`src/rtl/cr16_pkg.sv`:
```
// Shared CR16 datapath constants: widths, PSR bit positions and ALU opcodes.
package cr16_pkg;

    localparam int DATA_WIDTH   = 16;
    localparam int ADDR_WIDTH   = 4;
    localparam int STATUS_WIDTH = 5;
    localparam int NUM_REGS     = 2 ** ADDR_WIDTH;

    // PSR bit indices, matching the cr16_alu O_STATUS layout
    localparam int PSR_C = 0;
    localparam int PSR_L = 1;
    localparam int PSR_F = 2;
    localparam int PSR_Z = 3;
    localparam int PSR_N = 4;

    localparam logic [3:0] ALU_ADD  = 4'h0;
    localparam logic [3:0] ALU_ADDU = 4'h1;
    localparam logic [3:0] ALU_ADDC = 4'h2;
    localparam logic [3:0] ALU_SUB  = 4'h3;
    localparam logic [3:0] ALU_SUBC = 4'h4;
    localparam logic [3:0] ALU_CMP  = 4'h5;
    localparam logic [3:0] ALU_AND  = 4'h6;
    localparam logic [3:0] ALU_OR   = 4'h7;
    localparam logic [3:0] ALU_XOR  = 4'h8;
    localparam logic [3:0] ALU_MOV  = 4'h9;
    localparam logic [3:0] ALU_LSH  = 4'hA;
    localparam logic [3:0] ALU_ASH  = 4'hB;

endpackage

```
`src/rtl/cr16_psr.sv`:
```
// Processor status register: loads the ALU status vector when enabled, else holds.
module cr16_psr
    import cr16_pkg::*;
#(
    parameter int WIDTH = STATUS_WIDTH
) (
    input  logic             clk,
    input  logic             rst,
    input  logic             load,
    input  logic [WIDTH-1:0] status,
    output logic [WIDTH-1:0] psr
);

    always_ff @(posedge clk or posedge rst) begin
        if (rst) begin
            psr <= '0;
        end else if (load) begin
            psr <= status;
        end
    end

endmodule

```
`src/rtl/cr16_regfile.sv`:
```
// CR16 register file: one write port, two registered write-first read ports, PSR.
// Optional macro CR16_REGFILE_ZERO_R0_EN hardwires R0 to zero.
module cr16_regfile
    import cr16_pkg::*;
#(
    parameter int DATA_WIDTH   = cr16_pkg::DATA_WIDTH,
    parameter int ADDR_WIDTH   = cr16_pkg::ADDR_WIDTH,
    parameter int STATUS_WIDTH = cr16_pkg::STATUS_WIDTH
) (
    input  logic                    I_CLK,
    input  logic                    I_RESET,
    input  logic                    I_ENABLE,
    input  logic                    I_WE,
    input  logic [ADDR_WIDTH-1:0]   I_WADDR,
    input  logic [DATA_WIDTH-1:0]   I_WDATA,
    input  logic [ADDR_WIDTH-1:0]   I_RADDR_A,
    input  logic [ADDR_WIDTH-1:0]   I_RADDR_B,
    output logic [DATA_WIDTH-1:0]   O_DATA_A,
    output logic [DATA_WIDTH-1:0]   O_DATA_B,
    input  logic                    I_PSR_WE,
    input  logic [STATUS_WIDTH-1:0] I_STATUS,
    output logic [STATUS_WIDTH-1:0] O_PSR
);

    localparam int NREGS = 2 ** ADDR_WIDTH;

`ifdef CR16_REGFILE_ZERO_R0_EN
    localparam bit ZERO_R0 = 1'b1;
`else
    localparam bit ZERO_R0 = 1'b0;
`endif

    logic [DATA_WIDTH-1:0] regs [NREGS];
    logic                  wr_ok;
    logic [DATA_WIDTH-1:0] rd_a;
    logic [DATA_WIDTH-1:0] rd_b;

    always_comb begin
        wr_ok = I_WE && !(ZERO_R0 && (I_WADDR == '0));
    end

    // Write-first: a same-cycle write to the read address wins over the array
    always_comb begin
        rd_a = regs[I_RADDR_A];
        rd_b = regs[I_RADDR_B];
        if (wr_ok && (I_WADDR == I_RADDR_A)) rd_a = I_WDATA;
        if (wr_ok && (I_WADDR == I_RADDR_B)) rd_b = I_WDATA;
        if (ZERO_R0 && (I_RADDR_A == '0)) rd_a = '0;
        if (ZERO_R0 && (I_RADDR_B == '0)) rd_b = '0;
    end

    always_ff @(posedge I_CLK or posedge I_RESET) begin
        if (I_RESET) begin
            for (int i = 0; i < NREGS; i++) begin
                regs[i] <= '0;
            end
        end else if (I_ENABLE && wr_ok) begin
            regs[I_WADDR] <= I_WDATA;
        end
    end

    always_ff @(posedge I_CLK or posedge I_RESET) begin
        if (I_RESET) begin
            O_DATA_A <= '0;
            O_DATA_B <= '0;
        end else if (I_ENABLE) begin
            O_DATA_A <= rd_a;
            O_DATA_B <= rd_b;
        end
    end

    cr16_psr #(
        .WIDTH (STATUS_WIDTH)
    ) u_psr (
        .clk    (I_CLK),
        .rst    (I_RESET),
        .load   (I_ENABLE & I_PSR_WE),
        .status (I_STATUS),
        .psr    (O_PSR)
    );

endmodule

```
`config.mk`:
```
export PLATFORM = asap7
export DESIGN_NAME = cr16_regfile
export DESIGN_NICKNAME = d
export VERILOG_FILES = /design/src/rtl/cr16_pkg.sv /design/src/rtl/cr16_psr.sv /design/src/rtl/cr16_regfile.sv
export SDC_FILE = /design/constraint.sdc
export NUM_CORES = 1
export LEC_CHECK = 0
export BUFFER_PORTS_ARGS = -buffer_cell BUFx2_ASAP7_75t_R
export CAP_MARGIN = 10
export CELL_PAD_IN_SITES_DETAIL_PLACEMENT = 0
export CELL_PAD_IN_SITES_GLOBAL_PLACEMENT = 1
export CORE_AREA = 1 1 26.9 27.1
export CORNER = TC
export CTS_BUF_LIST = BUFx2_ASAP7_75t_R
export CTS_CLUSTER_SIZE = 14
export DETAILED_ROUTE_END_ITERATION = 8
export DIE_AREA = 0 0 27.9 28.1
export PLACE_DENSITY_LB_ADDON = 0.1
export SYNTH_ARGS = -nofsm -noshare
export SYNTH_HDL_FRONTEND = slang
export SYNTH_SLANG_ARGS = --single-unit
```
`constraint.sdc`:
```
# times in ps, capacitances in fF
create_clock -name I_CLK -period 1800 [get_ports I_CLK]
set_input_delay 90 -clock I_CLK [delete_from_list [all_inputs] [get_ports I_CLK]]
set_output_delay 90 -clock I_CLK [all_outputs]
set_load 1 [all_outputs]
```
==> results.toml, run 1 <==
[cells_and_area]
drive_gt1_frac = 0.388
diodes = 0
fin_nets = 2216
final_cell_mix = "DFFASRHQNx1, TIEHIx1, OA21x2"
area_growth_pct = 8.58

[power_and_ir_drop]
comb_power_share = 0.311
clkPwrFrac = 0.228
power_density_mw_per_mm2 = 1950
power.leakage_nw = 211
intPower_mw = 0.374
power.net_switching_mw = 0.186
p_sw_frac = 0.332
seq_power_share = 0.461
ir_drop_mv = 0.536

[timing]
min_period_over_period = 0.266
hold_viol = 0
fin_setup_tns_ps = 0
fin_ws_ps = 1321
worst_pin_slew_ps = 230
slew_headroom = 0.282
setup_viol = 0
rsz0062_at_grt = "no"
drv_slew = 0
fin_skew_ps = 13.9
timing.fmax_mhz = 2090
fin_crit_ps = 479

[drt]
vias = 19800
drc = 0
drtIter0Drc = 523
dr_wl_m4_um = 716
routedLengthm2_um = 3200
final_antenna_net_count = 0
dr.pass1.iters = 4
finalWirelength_um = 7740
vias_per_cell = 8.03
wire_per_inst_um = 3.14
m3WireLength_um = 3670

[setup_path]
r2r_setup_slack_ps = 1557
crit_top_cell = "BUFx3"
slowest_delay_ps = 124
required_ps = 1892
cp-end-kind = "register"
cp-endpoint = "O_DATA_B[2]$_DFFE_PP0P_"
critPathLaunch = "I_RADDR_B[0]"
critPathMaxFanout = 75
r2r_cells = 5
cp_slowest_cell = "INVx3"
start_kind = "input pin"
cp.arrival_ps = 570
worstReg2RegEnd = "O_DATA_A[6]$_DFFE_PP0P_"
path_cells = "BUFx3, INVx3, BUFx3, OA211x2, AOI21x1, AND3x1, OA31x2"
critical_path_class = "in -> reg"
worstReg2RegStart = "regs[86]$_DFFE_PP0P_"

[worst_hold_path]
hold_class = "in -> reg"

[floorplanning]
initial_core_util = 0.395
die_area_um2 = 784
die_y_um = 28.1
rows = 96
io_pins = 75
die_w_um = 27.9
core_um2 = 670

[clocking]
clock_sinks = 293
cts_tree = "done"
h-tree-depth = 2
numCtsBuffers = 56
clkTransAtPathRegs_ps = 28
hold_buffers = 10
cts_resized = 0
cts-root-buf = "BUFx2"
cts_setup_buffers = 0
clock_path_buffers = 3
clk_latency_ps = 118

[yosys]
synthFlopType = "DFFASRHQNx1"
ys_seq_area_frac = 0.419
synth.avg_cell_area_um2 = 0.140
netlist_instances = 1892
ys_warn_count = 1
async_flop_share = 1.00
ys_types = 30
syn_area_um2 = 265
synth_seq_cells = 293

[place]
gp_congestion = 0.561
place_ws_ps = 1224
port_buffers = 74
place_hpwl_um = 4390

[run_status]
status = "completed"

[grt]
grt_pass1_vias = 17000
grt_pass1_wl_um = 11100
grt_max_degree = 115
gr-total-overflow = 0
globalRouteTotalUtil = 0.117

[job]
maxCapViolCount = 0
-- worst min-delay path by stage --
stage,start,depth (start not counted),to,slack (ps)
floorplan,u_psr.psr[0]$_DFFE_PP0P_,2,u_psr.psr[0]$_DFFE_PP0P_,69
global placement,u_psr.psr[4]$_DFFE_PP0P_,2,u_psr.psr[4]$_DFFE_PP0P_,70
detailed placement,u_psr.psr[4]$_DFFE_PP0P_,2,u_psr.psr[4]$_DFFE_PP0P_,71
CTS,I_STATUS[0],3,u_psr.psr[0]$_DFFE_PP0P_,3
global route,I_WDATA[2],2,regs[18]$_DFFE_PP0P_,4
finish,I_WDATA[2],2,regs[114]$_DFFE_PP0P_,22
-- registers in the layout (all words and copies together), names as in the netlist --
register	flops
O_DATA_A	16
O_DATA_B	16
regs	256
u_psr.psr	5
-- Yosys cell counts, types with 36 or more instances --
library cell	n	area [um^2]
AO22x1	56	7.35
OR3x1	36	3.15
AO21x1	224	19.6
OA211x2	40	4.67
INVx1	47	2.06
BUFx2	169	12.3
NAND2x1	274	24.0
AND2x2	223	19.5
OA21x2	293	29.9
DFFASRHQNx1	293	111
OR2x2	40	3.50
-- final cells by class --
class / instances / area, um^2
inverter: 48 / 2.22
fill: 3567 / 383
multi-input combinational: 1367 / 138
sequential: 293 / 111
clock buffer: 84 / 6.12
clock inverter: 21 / 1.27
timing repair buffer: 119 / 9.71
tap: 241 / 7.03
tie: 293 / 12.8
-- metal layers --
metal / vias to the layer above / global-route usage / part of all wire
M1: 6749 / - / -
M2: 11700 / 0.297 / 0.41
M3: 1156 / 0.231 / 0.47
M4: 150 / 0.0284 / 0.093
M5: 0 / 0.0179 / 0.019
M6: 0 / 0 / 0
M7: - / 0 / 0
-- logic make-up after synthesis --
kind of cell,share of synthesized area
buf+inv,0.0617
compound gates,0.290
other cells,0.000165
xor+xnor,0.00495
flops,0.419
simple gates,0.224
-- metrics by stage --
step	hold slack, ps	util	total power, mW	area, um^2	std cells
2_1_floorplan	69.0	-	0.416	278	2184
3_3_place_gp	70.2	0.416	0.436	279	2348
3_5_place_dp	71.0	0.416	0.436	279	2348
4_1_cts	2.58	0.429	0.562	287	2463
5_1_grt	3.69	0.429	0.581	288	2466
6_report	21.6	0.429	0.560	288	2466
-- power groups by stage --
stage | registers, mW | clock network [mW] | logic, mW
2_1_floorplan | 0.262 | 0 | 0.154
6_report | 0.258 | 0.128 | 0.174
3_3_place_gp | 0.264 | 0 | 0.171
5_1_grt | 0.261 | 0.138 | 0.182
3_5_place_dp | 0.264 | 0 | 0.172
4_1_cts | 0.259 | 0.130 | 0.173
-- worst max-delay path: cells and delay by family --
| family | cells | cell delay [ps] |
|---|---|---|
| AO/OA/AOI/OAI | 3 | 103 |
| AND/OR/NAND/NOR | 1 | 31 |
| buffers and inverters | 3 | 296 |
(Power assumes the default switching activity.)
==> run 2: changes to the inputs <==
==> constraint.sdc (replaced) <==
# times in ps, capacitances in fF
create_clock -name I_CLK -period 500 [get_ports I_CLK]
set_input_delay 25 -clock I_CLK [delete_from_list [all_inputs] [get_ports I_CLK]]
set_output_delay 25 -clock I_CLK [all_outputs]
set_load 1 [all_outputs]
==> run 2 against run 1 <==
Combinational power grew to 3.8 times the previous value; first-iteration DRC count shrank 25%; sequential share of layout area is 1.1 points lower.
==> results.toml, run 2 (synthesis gave the netlist of run 1 again) <==
[clocking]
numCtsBuffers = 57
clkTransAtPathRegs_ps = 27
clk_latency_ps = 114
hold_buffers = 106
cts_setup_buffers = 0
h-tree-depth = 2
clock_sinks = 293
cts_tree = "done"
clock_path_buffers = 3
cts-root-buf = "BUFx2"

[floorplanning]
rows = 96
initial_core_util = 0.395
die_w_um = 27.9
die_area_um2 = 784
die_y_um = 28.1
io_pins = 75
core_um2 = 670

[timing]
rsz0062_at_grt = "no"
min_period_over_period = 0.535
fin_skew_ps = 10.3
setup_viol = 0
slew_headroom = 0.145
fin_setup_tns_ps = 0
timing.fmax_mhz = 3740
drv_slew = 0
hold_viol = 0
worst_pin_slew_ps = 273
fin_crit_ps = 268

[worst_hold_path]
hold_class = "in -> reg"

[cells_and_area]
ff_latch_area_um2 = 111
regMostFlops = "regs"
fin_cells = 2565
drive_gt1_frac = 0.414
diodes = 0
multi_input_area_um2 = 138
fill_cells = 3628
reg_top3 = "regs x256, O_DATA_A x16, O_DATA_B x16"
final_cell_mix = "DFFASRHQNx1, TIEHIx1, OA21x2"
fin_nets = 2329
area_growth_pct = 11.7
largest_reg_flops = 256

[setup_path]
critPathLaunch = "I_RADDR_B[0]"
start_kind = "input pin"
cp-endpoint = "O_DATA_B[5]$_DFFE_PP0P_"
required_ps = 589
critical_path_class = "in -> reg"
worstReg2RegStart = "regs[84]$_DFFE_PP0P_"
r2r_setup_slack_ps = 258
r2r_cells = 5
cp.arrival_ps = 357
cp-end-kind = "register"
worstReg2RegEnd = "O_DATA_A[4]$_DFFE_PP0P_"
critPathMaxFanout = 94

[power_and_ir_drop]
power.leakage_nw = 220
power_density_mw_per_mm2 = 6820
ir_drop_mv = 1.78
totalPowerFinal_mw = 2.02

[job]
maxCapViolCount = 0

[drt]
drc = 0
dr.pass1.iters = 3
finalWirelength_um = 8040
wire_per_inst_um = 3.13
final_antenna_net_count = 0
routedLengthm2_um = 3240
dr_wl_m4_um = 702
drtIter0Drc = 391
highest_layer = "M5"
vias_per_cell = 7.96
vias = 20400
m3WireLength_um = 3940

[place]
dp.cells = 2354
place_hpwl_um = 4350
port_buffers = 74
gp_congestion = 0.556

[grt]
grt_pass1_vias = 17500
globalRouteTotalUtil = 0.121
grt_pass1_wl_um = 11400
grt_max_degree = 139
gr-total-overflow = 0

[run_status]
status = "completed"
==> run 2: cell count changes in the layout (fill, tap and decap cells not counted), sizes merged <==
| cell | before | now |
|---|---|---|
| BUF | 203 | 313 |
| INV | 69 | 58 |
==> run 2: critical path, cell delays in order <==
cell and delay, ps:
BUFx3 55, INVx3 19, BUFx6f 45, OA211x2 69, AOI21x1 14, AND3x1 34, OA31x2 30
==> run 2: where the power goes <==
part	total, mW	internal (mW)	switching (mW)
Sequential	0.926	0.813	0.113
Clock	0.441	0.166	0.274
Combinational	0.655	0.378	0.277
==> run 2: stage by stage <==
stage,hold WS [ps],instance area [um^2],setup slack [ps],utilization
6_report,15.7,296,232,0.442
5_1_grt,0.307,296,222,0.442
4_1_cts,1.22,295,238,0.439
3_5_place_dp,52.4,280,138,0.418
3_3_place_gp,52.3,280,138,0.418
2_1_floorplan,35.7,278,77.5,-
==> run 2: layer usage <==
metal | global-route usage | vias to the layer above
M1 | - | 6959
M2 | 0.300 | 12100
M3 | 0.246 | 1238
M4 | 0.0255 | 157
M5 | 0.0188 | 0
M6 | 0 | 0
M7 | 0 | -
==> run 2: worst min-delay path by stage <==
stage | from | end | slack (ps) | cells past startpoint
6_report | I_WE | regs[101]$_DFFE_PP0P_ | 16 | 5
5_1_grt | I_WE | regs[67]$_DFFE_PP0P_ | 0.3 | 5
4_1_cts | I_WDATA[0] | O_DATA_A[0]$_DFFE_PP0P_ | 1 | 6
3_5_place_dp | I_STATUS[0] | u_psr.psr[0]$_DFFE_PP0P_ | 52 | 2
3_3_place_gp | I_STATUS[0] | u_psr.psr[0]$_DFFE_PP0P_ | 52 | 2
2_1_floorplan | I_STATUS[0] | u_psr.psr[0]$_DFFE_PP0P_ | 36 | 1
==> run 2: final cells by class <==
class,count,area share
tap,241,0.0237
inverter,48,0.00768
clock inverter,10,0.00207
sequential,293,0.375
clock buffer,82,0.0202
tie,293,0.0433
timing repair buffer,231,0.0636
multi-input combinational,1367,0.465
==> run 3: changes to the inputs <==
--- a/config.mk
+++ b/config.mk
@@ -5,16 +5,17 @@
 export SDC_FILE = /design/constraint.sdc
 export NUM_CORES = 1
 export LEC_CHECK = 0
+export ABC_AREA = 1
 export BUFFER_PORTS_ARGS = -buffer_cell BUFx2_ASAP7_75t_R
 export CAP_MARGIN = 10
 export CELL_PAD_IN_SITES_DETAIL_PLACEMENT = 0
 export CELL_PAD_IN_SITES_GLOBAL_PLACEMENT = 1
-export CORE_AREA = 1 1 26.9 27.1
+export CORE_AREA = 1 1 28.2 28.4
 export CORNER = TC
 export CTS_BUF_LIST = BUFx2_ASAP7_75t_R
 export CTS_CLUSTER_SIZE = 14
 export DETAILED_ROUTE_END_ITERATION = 8
-export DIE_AREA = 0 0 27.9 28.1
+export DIE_AREA = 0 0 29.2 29.4
 export PLACE_DENSITY_LB_ADDON = 0.1
 export SYNTH_ARGS = -nofsm -noshare
 export SYNTH_HDL_FRONTEND = slang
==> constraint.sdc (replaced) <==
# times in ps, capacitances in fF
create_clock -name I_CLK -period 230 [get_ports I_CLK]
set_input_delay 11.5 -clock I_CLK [delete_from_list [all_inputs] [get_ports I_CLK]]
set_output_delay 11.5 -clock I_CLK [all_outputs]
set_load 1 [all_outputs]
==> run 3 against run 2 <==
The flow now finishes with violations (negative setup slack); die area grew 9.5%; clock power increased by 120%; worst setup slack lost 240 ps; clock-buffer cell count shrank 1; sequential power is 130% higher; total power grew 150%; cell count rose by 26%; register-to-register slack worse by 250 ps; via count is 13% higher; combinational power grew to 2.8 times the previous value; sequential share of layout area decreased by 6.1 points; area after synthesis rose by 10%; largest power group unchanged.
==> results.toml, run 3 <==
[run_status]
status = "complete, but fails checks"
failed_checks = "negative setup slack"

[timing]
hold_viol = 0
worst_pin_slew_ps = 215
rsz0062_at_grt = "yes"
fin_skew_ps = 12.3
fin_crit_ps = 240
holdWs_ps = 14.1
drv_slew = 0
setup_viol = 5
min_period_over_period = 1.05
timing.fmax_mhz = 4160
slew_headroom = 0.327
fin_ws_ps = -10.4

[yosys]
synthFlopType = "DFFASRHQNx1"
netlist.area_leader.share = 0.380
netlist_instances = 2233
yosys-top-cells-count = "NOR2x1, OAI21x1, AO21x1"
async_flop_share = 1.00
synth.area.top_cells = "DFFASRHQNx1, NOR2x1, OAI21x1"
ys_seq_area_frac = 0.380
synth_seq_cells = 293
syn_area_um2 = 292
ys_types = 25
ys_warn_count = 1
synth.avg_cell_area_um2 = 0.131
synth.most_common_cell = "NOR2x1"
synth_top_cell_by_area = "DFFASRHQNx1"

[drt]
wire_per_inst_um = 2.76
final_antenna_net_count = 0
m3WireLength_um = 4410
vias = 23200
drc = 0
drtIter0Drc = 348
dr.pass1.iters = 4
dr_wl_m4_um = 795
vias_per_cell = 7.19
finalWirelength_um = 8890
routedLengthm2_um = 3520

[cells_and_area]
postLayoutCoreUtil = 0.477
fill_cells = 4093
fin_nets = 2972
reg_top3 = "regs x256, O_DATA_A x16, O_DATA_B x16"
regMostFlops = "regs"
ff_latch_area_um2 = 111
final_cell_mix = "NOR2x1, OAI21x1, BUFx2"
largest_reg_flops = 256
drive_gt1_frac = 0.264
final_common_cell = "NOR2x1"
multi_input_area_um2 = 156
area_growth_pct = 21.1
diodes = 0

[grt]
grt_pass1_vias = 20800
grt_pass1_wl_um = 13000
globalRouteTotalUtil = 0.124
gr-total-overflow = 0
grt_max_degree = 52

[place]
place_hpwl_um = 6080
gp_congestion = 0.581
port_buffers = 74

[power_and_ir_drop]
power.leakage_nw = 233
ir_drop_mv = 6.47
power_density_mw_per_mm2 = 14000

[clocking]
clk_latency_ps = 119
clock_sinks = 293
clock_path_buffers = 3
cts-root-buf = "BUFx2"
h-tree-depth = 2
numCtsBuffers = 58
cts_tree = "done"
clkTransAtPathRegs_ps = 29

[floorplanning]
die_area_um2 = 858
die_y_um = 29.4
core_um2 = 741
rows = 101
io_pins = 75
die_w_um = 29.2
initial_core_util = 0.394

[setup_path]
start_kind = "register"
cp.arrival_ps = 229
critPathMaxFanout = 2
critical_path_class = "reg -> out"
cp-end-kind = "output pin"
required_ps = 219

[worst_hold_path]
hold_class = "in -> reg"

[job]
maxCapViolCount = 0
## run 3: layout make-up
type,count,share of cell area
clock buffers,81,0.0167
clock inverters,16,0.00272
inverters,205,0.0271
multi-input cells,1553,0.442
flip-flops and latches,293,0.314
well taps,253,0.0209
tie cells,293,0.0363
repair buffers,530,0.140
## run 3: worst paths after layout
kind / slack (ps) / to / start / depth (start not counted)
setup reg to reg: 8 / O_DATA_A[11]$_DFFE_PP0P_ / regs[91]$_DFFE_PP0P_ / 8
hold reg to reg: 75 / regs[19]$_DFFE_PP0P_ / regs[19]$_DFFE_PP0P_ / 2
setup / recovery: -10 / O_DATA_A[3] / O_DATA_A[3]$_DFFE_PP0P_ / 2
min in group asynchronous: 14 / regs[191]$_DFFE_PP0P_ / I_RESET / 6
max in group asynchronous: 62 / O_DATA_A[12]$_DFFE_PP0P_ / I_RESET / 7
hold / removal: 14 / O_DATA_A[1]$_DFFE_PP0P_ / I_RADDR_A[3] / 8
## run 3: stage by stage
step	setup slack, ps	power (mW)	std cells	TNS (ps)	area, um^2
6_report	-10.4	4.96	3224	-30.3	353
5_1_grt	-38.0	5.17	3224	-703	353
4_1_cts	-31.0	4.95	3198	-209	351
3_5_place_dp	-12.7	3.87	2862	-261	326
3_3_place_gp	-11.1	3.86	2862	-183	326
2_1_floorplan	25.2	3.57	2525	0	305
## run 3: timing repair
action / 4_1_cts / 5_1_grt
hold buffers: 204 / 12
pin swaps: 0 / 0
endpoints found under the hold margin: 586 / 25
gates resized for setup: 51 / 8
setup buffers: 35 / 14
endpoints found under the setup margin: 37 / 46
## run 3: per-layer routing
layer,track usage,part of all wire,up-vias
M1,-,-,8373
M5,0.0185,0.019,0
M7,0,0,-
M2,0.300,0.40,13400
M6,0,0,0
M3,0.255,0.50,1244
M4,0.0280,0.089,148
## run 3: cell families after synthesis
| group | count (synthesis) | synth area share |
|---|---|---|
| simple gates | 708 | 0.216 |
| flops | 293 | 0.380 |
| other cells | 1 | 0.000150 |
| buf+inv | 386 | 0.0840 |
| xor+xnor | 8 | 0.00469 |
| compound gates | 837 | 0.315 |
## run 3: report_power, final
part           switching, mW  internal (mW)
Clock                  0.611          0.365
Combinational          0.985          0.873
Sequential             0.310           1.82
## run 3: critical path: stages (launching register included)
cell and delay [ps]:
DFFASRHQNx1 74, INVx2 15, BUFx3 19
